## src/rtl/mem_port_arbiter_pkg.sv

```systemverilog
// Shared encodings and default widths for the unified memory port arbiter.
package mem_port_arbiter_pkg;

    typedef enum logic [1:0] {
        ST_IDLE   = 2'd0,
        ST_ACCESS = 2'd1,
        ST_RESP   = 2'd2
    } state_t;

    localparam logic OWN_IF = 1'b0;
    localparam logic OWN_DM = 1'b1;

    localparam int DEF_ADDR_W     = 32;
    localparam int DEF_DATA_W     = 32;
    localparam int DEF_MEM_LAT    = 2;
    localparam int DEF_STARVE_MAX = 4;

endpackage

```

## src/rtl/mem_port_arbiter_if.sv

```systemverilog
// Fetch, load/store and memory-side signals of the shared memory port.
interface mem_port_arbiter_if
    import mem_port_arbiter_pkg::*;
#(
    parameter int ADDR_W = DEF_ADDR_W,
    parameter int DATA_W = DEF_DATA_W
);

    logic              if_req;
    logic [ADDR_W-1:0] if_addr;
    logic              if_ack;
    logic [DATA_W-1:0] if_rdata;

    logic              dm_req;
    logic              dm_we;
    logic [ADDR_W-1:0] dm_addr;
    logic [DATA_W-1:0] dm_wdata;
    logic              dm_ack;
    logic [DATA_W-1:0] dm_rdata;

    logic              mem_en;
    logic              mem_we;
    logic [ADDR_W-1:0] mem_addr;
    logic [DATA_W-1:0] mem_wdata;
    logic [DATA_W-1:0] mem_rdata;

    logic              busy;
    logic              owner;

    // Requesters and memory model drive the master side; the arbiter is the slave.
    modport master (
        output if_req, if_addr, dm_req, dm_we, dm_addr, dm_wdata, mem_rdata,
        input  if_ack, if_rdata, dm_ack, dm_rdata,
        input  mem_en, mem_we, mem_addr, mem_wdata, busy, owner
    );

    modport slave (
        input  if_req, if_addr, dm_req, dm_we, dm_addr, dm_wdata, mem_rdata,
        output if_ack, if_rdata, dm_ack, dm_rdata,
        output mem_en, mem_we, mem_addr, mem_wdata, busy, owner
    );

endinterface

```

## src/rtl/mem_port_arbiter.sv

```systemverilog
// Arbitrates the single memory port between instruction fetch and data access,
// running one fixed-latency transaction at a time with bounded IF starvation.
module mem_port_arbiter
    import mem_port_arbiter_pkg::*;
#(
    parameter int ADDR_W     = DEF_ADDR_W,
    parameter int DATA_W     = DEF_DATA_W,
    parameter int MEM_LAT    = DEF_MEM_LAT,
    parameter int STARVE_MAX = DEF_STARVE_MAX
) (
    input  logic              clock,
    input  logic              reset,
    mem_port_arbiter_if.slave bus
);

    localparam int LW = (MEM_LAT > 1) ? $clog2(MEM_LAT) : 1;
    localparam int SW = (STARVE_MAX > 0) ? $clog2(STARVE_MAX + 1) : 1;

    state_t            state, state_nxt;
    logic [LW-1:0]     lat_cnt;
    logic [SW-1:0]     starve_cnt;
    logic              own;
    logic              a_we;
    logic [ADDR_W-1:0] a_addr;
    logic [DATA_W-1:0] a_wdata;
    logic [DATA_W-1:0] if_rd;
    logic [DATA_W-1:0] dm_rd;
    logic              grant;
    logic              grant_if;
    logic              access;

    always_comb begin
        state_nxt = state;
        grant     = 1'b0;
        grant_if  = 1'b0;
        case (state)
            ST_IDLE: begin
                if (bus.if_req || bus.dm_req) begin
                    grant     = 1'b1;
                    // DM wins ties unless IF has waited through STARVE_MAX DM grants.
                    grant_if  = bus.if_req && (!bus.dm_req || starve_cnt == SW'(STARVE_MAX));
                    state_nxt = ST_ACCESS;
                end
            end
            ST_ACCESS: begin
                if (lat_cnt == '0) state_nxt = ST_RESP;
            end
            ST_RESP:  state_nxt = ST_IDLE;
            default:  state_nxt = ST_IDLE;
        endcase
    end

    always_ff @(posedge clock or posedge reset) begin
        if (reset) begin
            state      <= ST_IDLE;
            lat_cnt    <= '0;
            starve_cnt <= '0;
            own        <= OWN_IF;
            a_we       <= 1'b0;
            a_addr     <= '0;
            a_wdata    <= '0;
            if_rd      <= '0;
            dm_rd      <= '0;
        end else begin
            state <= state_nxt;
            if (grant) begin
                own     <= grant_if ? OWN_IF : OWN_DM;
                a_addr  <= grant_if ? bus.if_addr : bus.dm_addr;
                a_we    <= !grant_if && bus.dm_we;
                a_wdata <= grant_if ? '0 : bus.dm_wdata;
                lat_cnt <= LW'(MEM_LAT - 1);
                if (grant_if)
                    starve_cnt <= '0;
                else if (bus.if_req && starve_cnt != SW'(STARVE_MAX))
                    starve_cnt <= starve_cnt + 1'b1;
            end
            if (state == ST_ACCESS) begin
                if (lat_cnt != '0)
                    lat_cnt <= lat_cnt - 1'b1;
                else if (!a_we) begin
                    // Read data is only valid in the last access cycle; stores keep dm_rd.
                    if (own == OWN_DM) dm_rd <= bus.mem_rdata;
                    else               if_rd <= bus.mem_rdata;
                end
            end
        end
    end

    assign access        = (state == ST_ACCESS);
    assign bus.mem_en    = access;
    assign bus.mem_we    = access && a_we;
    assign bus.mem_addr  = access ? a_addr : '0;
    assign bus.mem_wdata = access ? a_wdata : '0;
    assign bus.if_ack    = (state == ST_RESP) && (own == OWN_IF);
    assign bus.dm_ack    = (state == ST_RESP) && (own == OWN_DM);
    assign bus.if_rdata  = if_rd;
    assign bus.dm_rdata  = dm_rd;
    assign bus.busy      = (state != ST_IDLE);
    assign bus.owner     = own;

endmodule
```

## src/flat_wrapper.sv

```systemverilog
// flat-port wrapper written by rule: the top's interface ports become plain ports
module mem_port_arbiter_flat import mem_port_arbiter_pkg::*;
#(
    parameter int ADDR_W     = DEF_ADDR_W,
    parameter int DATA_W     = DEF_DATA_W,
    parameter int MEM_LAT    = DEF_MEM_LAT,
    parameter int STARVE_MAX = DEF_STARVE_MAX
)
  (clock, reset, bus_if_req, bus_if_addr, bus_dm_req, bus_dm_we, bus_dm_addr, bus_dm_wdata, bus_mem_rdata, bus_if_ack, bus_if_rdata, bus_dm_ack, bus_dm_rdata, bus_mem_en, bus_mem_we, bus_mem_addr, bus_mem_wdata, bus_busy, bus_owner);
  mem_port_arbiter_if #(.ADDR_W(ADDR_W), .DATA_W(DATA_W)) bus_i ();
  input  logic clock;
  input  logic reset;
  input wire logic [$bits(bus_i.if_req)-1:0] bus_if_req;
  input wire logic [$bits(bus_i.if_addr)-1:0] bus_if_addr;
  input wire logic [$bits(bus_i.dm_req)-1:0] bus_dm_req;
  input wire logic [$bits(bus_i.dm_we)-1:0] bus_dm_we;
  input wire logic [$bits(bus_i.dm_addr)-1:0] bus_dm_addr;
  input wire logic [$bits(bus_i.dm_wdata)-1:0] bus_dm_wdata;
  input wire logic [$bits(bus_i.mem_rdata)-1:0] bus_mem_rdata;
  output wire logic [$bits(bus_i.if_ack)-1:0] bus_if_ack;
  output wire logic [$bits(bus_i.if_rdata)-1:0] bus_if_rdata;
  output wire logic [$bits(bus_i.dm_ack)-1:0] bus_dm_ack;
  output wire logic [$bits(bus_i.dm_rdata)-1:0] bus_dm_rdata;
  output wire logic [$bits(bus_i.mem_en)-1:0] bus_mem_en;
  output wire logic [$bits(bus_i.mem_we)-1:0] bus_mem_we;
  output wire logic [$bits(bus_i.mem_addr)-1:0] bus_mem_addr;
  output wire logic [$bits(bus_i.mem_wdata)-1:0] bus_mem_wdata;
  output wire logic [$bits(bus_i.busy)-1:0] bus_busy;
  output wire logic [$bits(bus_i.owner)-1:0] bus_owner;
  assign bus_i.if_req = bus_if_req;
  assign bus_i.if_addr = bus_if_addr;
  assign bus_i.dm_req = bus_dm_req;
  assign bus_i.dm_we = bus_dm_we;
  assign bus_i.dm_addr = bus_dm_addr;
  assign bus_i.dm_wdata = bus_dm_wdata;
  assign bus_i.mem_rdata = bus_mem_rdata;
  assign bus_if_ack = bus_i.if_ack;
  assign bus_if_rdata = bus_i.if_rdata;
  assign bus_dm_ack = bus_i.dm_ack;
  assign bus_dm_rdata = bus_i.dm_rdata;
  assign bus_mem_en = bus_i.mem_en;
  assign bus_mem_we = bus_i.mem_we;
  assign bus_mem_addr = bus_i.mem_addr;
  assign bus_mem_wdata = bus_i.mem_wdata;
  assign bus_busy = bus_i.busy;
  assign bus_owner = bus_i.owner;
  mem_port_arbiter #(.ADDR_W(ADDR_W), .DATA_W(DATA_W), .MEM_LAT(MEM_LAT), .STARVE_MAX(STARVE_MAX)) u_core (.clock(clock), .reset(reset), .bus(bus_i));
endmodule
```

## config.mk

```make
export PLATFORM = ihp-sg13g2
export DESIGN_NAME = mem_port_arbiter_flat
export DESIGN_NICKNAME = d
export VERILOG_FILES = /design/src/rtl/mem_port_arbiter_pkg.sv /design/src/rtl/mem_port_arbiter_if.sv /design/src/rtl/mem_port_arbiter.sv /design/src/flat_wrapper.sv
export SDC_FILE = /design/constraint.sdc
export NUM_CORES = 1
export LEC_CHECK = 0
export BUFFER_PORTS_ARGS = -buffer_cell sg13g2_buf_2
export CAP_MARGIN = 15
export CORE_MARGIN = 18
export CORE_UTILIZATION = 46
export CTS_BUF_LIST = sg13g2_buf_2
export CTS_CLUSTER_DIAMETER = 120
export DETAILED_ROUTE_END_ITERATION = 6
export PLACE_DENSITY_LB_ADDON = 0.25
export SLEW_MARGIN = 0
export SYNTH_ARGS = -nofsm -noshare
export SYNTH_HDL_FRONTEND = slang
export SYNTH_SLANG_ARGS = --single-unit
```

## constraint.sdc

```tcl
create_clock -name clock -period 2.9 [get_ports clock]
set_input_delay 0.29 -clock clock [delete_from_list [all_inputs] [get_ports clock]]
set_output_delay 0.29 -clock clock [all_outputs]
set_load 0.05 [all_outputs]
```

==> impl_metrics.py, run 1 <==
metrics = {
    "sta": {
        "hold_viol_final": 0,
        "drv_fanout": 1,
        "worstMarginPinSlew_ns": 0.302,
        "period_needed_ns": 2.02,
        "fin_crit_sh_pct": 69.6,
        "slew_headroom_pct": 88.0,
        "timing.fmax_mhz": 495,
        "setup_violations": 0,
        "holdWs_ns": 0.0788,
        "drv_slew": 0,
        "setup_tns_ns": 0,
        "finClkSkew_ns": 0.0267,
        "rsz0062_at_grt": "no",
    },
    "final_layout": {
        "finish.net_count": 1183,
        "final_area_um2": 16200,
        "layout_common_cells": "315 x buf_2, 136 x dfrbpq_1, 126 x dlygate4sd3_1",
        "n_antenna_cell": 0,
        "drive_above_1_share_pct": 33.2,
        "stdcell_count": 1056,
        "layout_commonest_cell": "buf_2",
        "n_fill_cell": 1119,
        "syn2layout_area_growth_pct": 42.7,
    },
    "logic_synthesis": {
        "syn_nets": 706,
        "ys_seq_area_share_pct": 58.8,
        "yosys_warnings": 1,
        "yosysUniqueCellTypes": 27,
        "synth_seq_cells": 136,
        "syn_area_um2": 11300,
        "synth_ff_type": "dfrbpq_1",
        "synthCells": 573,
        "avgSynthCellArea_um2": 19.8,
    },
    "worst_setup_path": {
        "worst_path_most_repeated_cell": "buf_1",
        "crit_fanout": 8,
        "slowest_stage": "dfrbpq_1",
        "cp-start-kind": "flip-flop",
        "cp_cell_sequence": "inv_4 -> nand2_2 -> buf_1 -> buf_1 -> buf_1 -> buf_1 -> nor2_1 -> buf_2",
        "criticalPathCategory": "flip-flop to output pin",
        "reg2reg_to": "u_core.a_addr[24]$_DFFE_PP0P_",
        "r2r_cells": 8,
        "rr_startpoint": "u_core.starve_cnt[1]$_DFFE_PP0P_",
        "slowest_delay_ns": 0.23,
        "reg2reg_slack_ns": 0.92,
        "critical_path_required_ns": 2.61,
        "worstPathArrival_ns": 1.73,
        "crit_path_end_kind": "output pin",
    },
    "clocking": {
        "postCtsSetupRepairBufs": 0,
        "h-tree-depth": 5,
        "path_clk_slew_ns": 0.05,
        "root_buffer": "buf_2",
        "clk_path_buf_depth": 3,
        "clkLatencyLatePin_ns": 0.44,
        "cts_buffers": 49,
        "cts_tree": "done",
        "numClockSinks": 136,
    },
    "global_routing": {
        "grt_pass1_wl_um": 39800,
        "grt_max_degree": 17,
        "grt_pass1_vias": 5654,
        "grt_usage_pct": 9.44,
        "grt_overflow_total": 0,
        "antenna_found_initial": 0,
    },
    "min_path": {
        "hold_depth": 3,
        "hp-class": "primary input to flip-flop",
        "hold_start": "bus_dm_addr[31]",
        "min_to": "u_core.a_addr[31]$_DFFE_PP0P_",
    },
    "detailed_routing": {
        "wl_um": 30400,
        "postRouteAntennaNets": 0,
        "drc_errors": 0,
        "dr_total_vias": 5912,
        "firstDrtPassIters": 4,
        "post_drt_wl_per_cell_um": 28.8,
        "via_per_inst": 5.60,
        "drt-initial-drc-count": 331,
    },
    "placed_design": {
        "place_area_um2": 13600,
        "numPortBuffers": 266,
        "globalplace.congestion": 0.620,
        "dp_hpwl_um": 21500,
        "dp.cells": 873,
    },
    "power": {
        "total_leakage_power_nw": 647,
        "ir_worst_vdd_mv": 4.63,
        "p_per_area_nw_per_um2": 565,
        "power_w": 0.00914,
    },
    "floorplan": {
        "die_h_um": 193,
        "n_tap_cell": 0,
        "core_um2": 24300,
        "fp.dieW_um": 193,
        "io_pins": 267,
        "rows": 41,
        "start_util_pct": 46.8,
        "dieArea_um2": 37300,
    },
    "outcome": {
        "outcome": "finished, violations left",
        "violations": "max-fanout violations",
    },
    "flow_run": {
        "max_cap_viol_count": 0,
    },
}
kinds of logic (layout without fill, tap and decap cells):
kind of cell	after synthesis	in the layout	share of synthesized area (%)
AOI/OAI and AO/OA	102	102	10.1
buffers and inverters	112	595	9.31
DFF	136	136	58.8
muxes	64	64	10.2
and+or+nand+nor	159	159	11.6
per-stage QoR:
stage / setup WS (ns) / utilization (%)
4_1_cts: 0.857 / 58.8
2_1_floorplan: 0.0797 / -
3_5_place_dp: 1.34 / 56.2
3_3_place_gp: 1.39 / 56.2
5_1_grt: 0.627 / 66.7
6_report: 0.881 / 66.7
sequential cells by signal, summed over array words and instances (netlist names):
register	cells
u_core.bus.owner	1
u_core.a_wdata	32
u_core.bus.if_rdata	32
u_core.lat_cnt	1
u_core.a_addr	32
u_core.bus.dm_rdata	32
u_core.starve_cnt	3
u_core.state	2
u_core.a_we	1
metal layers:
metal / GRT usage [%] / wire, µm / part of all wire [%]
Metal4: 0.0120 / 1180 / 3.9
Metal2: 22.5 / 16100 / 53
Metal5: 0 / 0 / 0
Metal3: 15.9 / 13200 / 43
where the power goes:
group / switching [W] / internal [W] / total [W]
sequential: 0.000275 / 0.00379 / 0.00406
combinational: 0.00272 / 0.00153 / 0.00425
clock: 0.000483 / 0.000340 / 0.000824
total: 0.00348 / 0.00566 / 0.00914
worst max path at each step:
stage	startpoint	endpoint	depth (start not counted)
floorplan	reset	u_core.a_addr[0]$_DFFE_PP0P_	1
global placement	reset	u_core.bus.dm_rdata[23]$_DFFE_PP0P_	5
detailed placement	u_core.state[1]$_DFFE_PP0P_	bus_mem_addr[13]	8
CTS	u_core.state[1]$_DFFE_PP0P_	bus_mem_addr[13]	8
global route	u_core.state[1]$_DFFE_PP0P_	bus_mem_addr[9]	8
finish	u_core.state[1]$_DFFE_PP0P_	bus_mem_addr[13]	8
critical path, delay by kind of cell, from the launching register on:
kind	cells	cell delay, ns
flops	1	0.23
simple gates	2	0.14
buf+inv	6	0.94
layout make-up:
cell class | count | area (µm²) | area share (%)
clock buffer | 49 | 445 | 2.75
clock inverter | 8 | 43.5 | 0.269
inverter | 70 | 386 | 2.39
multi-input combinational | 325 | 3620 | 22.4
sequential | 136 | 6660 | 41.2
timing repair buffer | 468 | 5020 | 31.0
cell usage after synthesis, types with 3 or more instances:
library cell | number | area share [%]
buf_16 | 3 | 1.2
nor3_1 | 3 | 0.24
buf_1 | 15 | 0.96
buf_8 | 12 | 2.5
inv_1 | 69 | 3.3
a21oi_2 | 29 | 3.7
dfrbpq_1 | 136 | 59
buf_4 | 6 | 0.77
nand2_1 | 33 | 2.1
a21oi_1 | 3 | 0.24
nand3_1 | 42 | 3.4
nor2_1 | 58 | 3.7
mux2_1 | 64 | 10
and2_1 | 12 | 0.96
a22oi_1 | 30 | 2.9
o21ai_1 | 38 | 3.0
buf_2 | 6 | 0.48
timing repair:
item	in CTS	in global routing
setup endpoints to repair	0	0
endpoints found under the hold margin	9	125
hold buffers	9	117
gates resized for setup	0	0
Note: power is estimated with default switching activity, not from simulation.
==> run 2: changes to the inputs <==
clock period = 1.8 ns   (was 2.9 ns; I/O delays follow)
==> run 2 against run 1 <==
  * The flow still finishes with violations (max-fanout violations)
  * Sequential power rose by 61%
  * Largest power group unchanged
  * Worst setup slack got worse by 0.74 ns
  * Combinational power rose by 59%
  * Critical path type is now flip-flop to flip-flop
  * Non-clock buffer count rose by 13
==> impl_metrics.py, run 2 (synthesis results as in run 1) <==
metrics = {
    "outcome": {
        "outcome": "finished, violations left",
        "violations": "max-fanout violations",
    },
    "global_routing": {
        "grt_pass1_wl_um": 44200,
        "grt_util_metal2_pct": 26.1,
        "antenna_found_initial": 0,
        "use_metal4_pct": 0.336,
        "busiest_layer": "Metal2",
        "grt_usage_pct": 10.3,
        "grt_pass1_vias": 6175,
        "metal3_usage_pct": 16.1,
        "grt_max_degree": 17,
        "grt_overflow_total": 0,
    },
    "final_layout": {
        "syn2layout_area_growth_pct": 44.3,
        "layout_common_cells": "332 x buf_2, 135 x dfrbpq_1, 130 x dlygate4sd3_1",
        "fin_util_pct": 67.5,
        "layout_commonest_cell": "buf_2",
        "drive_above_1_share_pct": 34.9,
        "stdcell_count": 1069,
        "n_antenna_cell": 0,
        "finish.net_count": 1196,
        "final_area_um2": 16400,
    },
    "sta": {
        "worstMarginPinSlew_ns": 0.318,
        "drv_slew": 0,
        "period_needed_ns": 1.66,
        "holdWs_ns": 0.0581,
        "setup_violations": 0,
        "hold_viol_final": 0,
        "timing.fmax_mhz": 601,
        "slew_headroom_pct": 87.3,
        "finClkSkew_ns": 0.0277,
        "fin_crit_sh_pct": 92.4,
        "drv_fanout": 1,
    },
    "detailed_routing": {
        "post_drt_wl_per_cell_um": 27.7,
        "dr_total_vias": 5831,
        "postRouteAntennaNets": 0,
        "firstDrtPassIters": 4,
        "via_per_inst": 5.45,
        "wl_um": 29600,
        "drc_errors": 0,
        "drt-initial-drc-count": 270,
    },
    "clocking": {
        "cts_buffers": 49,
        "clkLatencyLatePin_ns": 0.42,
        "numClockSinks": 136,
        "root_buffer": "buf_2",
        "clk_path_buf_depth": 3,
        "path_clk_slew_ns": 0.06,
        "h-tree-depth": 5,
        "cts_tree": "done",
    },
    "worst_setup_path": {
        "cp-start-kind": "flip-flop",
        "reg2reg_slack_ns": 0.14,
        "crit_fanout": 8,
        "worstPathArrival_ns": 1.95,
        "criticalPathCategory": "flip-flop to flip-flop",
        "critical_path_required_ns": 2.09,
        "crit_path_end_kind": "flip-flop",
    },
    "power": {
        "p_sw_w": 0.00556,
        "ir_worst_vdd_mv": 10.9,
        "total_leakage_power_nw": 638,
        "p_per_area_nw_per_um2": 893,
        "seq_power_share_pct": 44.8,
        "power_w": 0.0146,
        "p_sw_share_pct": 38.0,
        "p_comb_share_pct": 46.3,
        "clkPwrFrac_pct": 8.9,
        "intPower_w": 0.00906,
    },
    "floorplan": {
        "rows": 41,
        "dieArea_um2": 37300,
        "io_pins": 267,
        "fp.dieW_um": 193,
        "core_um2": 24300,
        "n_tap_cell": 0,
        "start_util_pct": 46.8,
        "die_h_um": 193,
    },
    "min_path": {
        "hp-class": "primary input to flip-flop",
    },
    "placed_design": {
        "globalplace.congestion": 0.605,
        "dp.cells": 879,
        "dp_hpwl_um": 21300,
        "numPortBuffers": 266,
        "place_area_um2": 13700,
    },
    "flow_run": {
        "max_cap_viol_count": 0,
    },
}
## run 2: cell count changes in the layout (fill, tap and decap cells not counted), sizes merged
cell and change:
buf +9, dlygate4sd3 +4
## run 2: metrics by stage
step	setup slack, ns	setup TNS (ns)
floorplan	0.225	0
global placement	0.446	0
detailed placement	0.331	0
CTS	0.0118	0
global route	-0.00165	-0.00165
finish	0.137	0
## run 2: path summary, 6_finish.rpt
path	startpoint	endpoint	depth (start not counted)
setup / recovery	u_core.state[0]$_DFFE_PP0P_	u_core.a_addr[21]$_DFFE_PP0P_	7
setup reg to reg	u_core.state[0]$_DFFE_PP0P_	u_core.a_addr[21]$_DFFE_PP0P_	7
min in group asynchronous	reset	u_core.bus.dm_rdata[28]$_DFFE_PP0P_	2
hold reg to reg	u_core.a_wdata[5]$_DFFE_PP0P_	u_core.a_wdata[5]$_DFFE_PP0P_	2
hold / removal	bus_if_req	u_core.starve_cnt[0]$_DFFE_PP0P_	4
max in group asynchronous	reset	u_core.a_wdata[30]$_DFFE_PP0P_	5
## run 2: area by class of cell
| class | instances | area, µm² |
|---|---|---|
| Fill cell | 1102 | 7890 |
| Clock buffer | 49 | 445 |
| Timing Repair Buffer | 481 | 5200 |
| Multi-Input combinational cell | 325 | 3620 |
| Sequential cell | 136 | 6660 |
| Clock inverter | 8 | 43.5 |
| Inverter | 70 | 388 |
## run 2: timing repair
item | 4_1_cts | 5_1_grt
setup buffers | 0 | 3
resized for setup | 0 | 9
endpoints found under the hold margin | 130 | 0
endpoints found under the setup margin | 0 | 37
hold buffers | 130 | 0
## run 2: critical path, stage by stage (launching register included)
cell and delay [ns]:
dfrbpq_2 0.21, nor2_2 0.12, and2_1 0.19, and2_2 0.23, buf_1 0.22, a21oi_2 0.10, a22oi_1 0.08, dlygate4sd3_1 0.40
## run 2: power groups by stage
| stage | sequential (W) | combinational [W] | clock (W) |
|---|---|---|---|
| after floorplan | 0.00765 | 0.00351 | 0 |
| after global placement | 0.00656 | 0.00615 | 0 |
| after detailed placement | 0.00660 | 0.00624 | 0 |
| after CTS | 0.00654 | 0.00668 | 0.00133 |
| after global routing | 0.00664 | 0.00719 | 0.00148 |
| final | 0.00654 | 0.00677 | 0.00131 |
## run 2: per-layer routing
| layer | part of all wire, % | vias up | routed length (µm) |
|---|---|---|---|
| Metal1 | - | 2988 | - |
| Metal2 | 53 | 2711 | 15800 |
| Metal3 | 44 | 130 | 13000 |
| Metal4 | 2.4 | 2 | 718 |
| Metal5 | 0.030 | - | 9 |
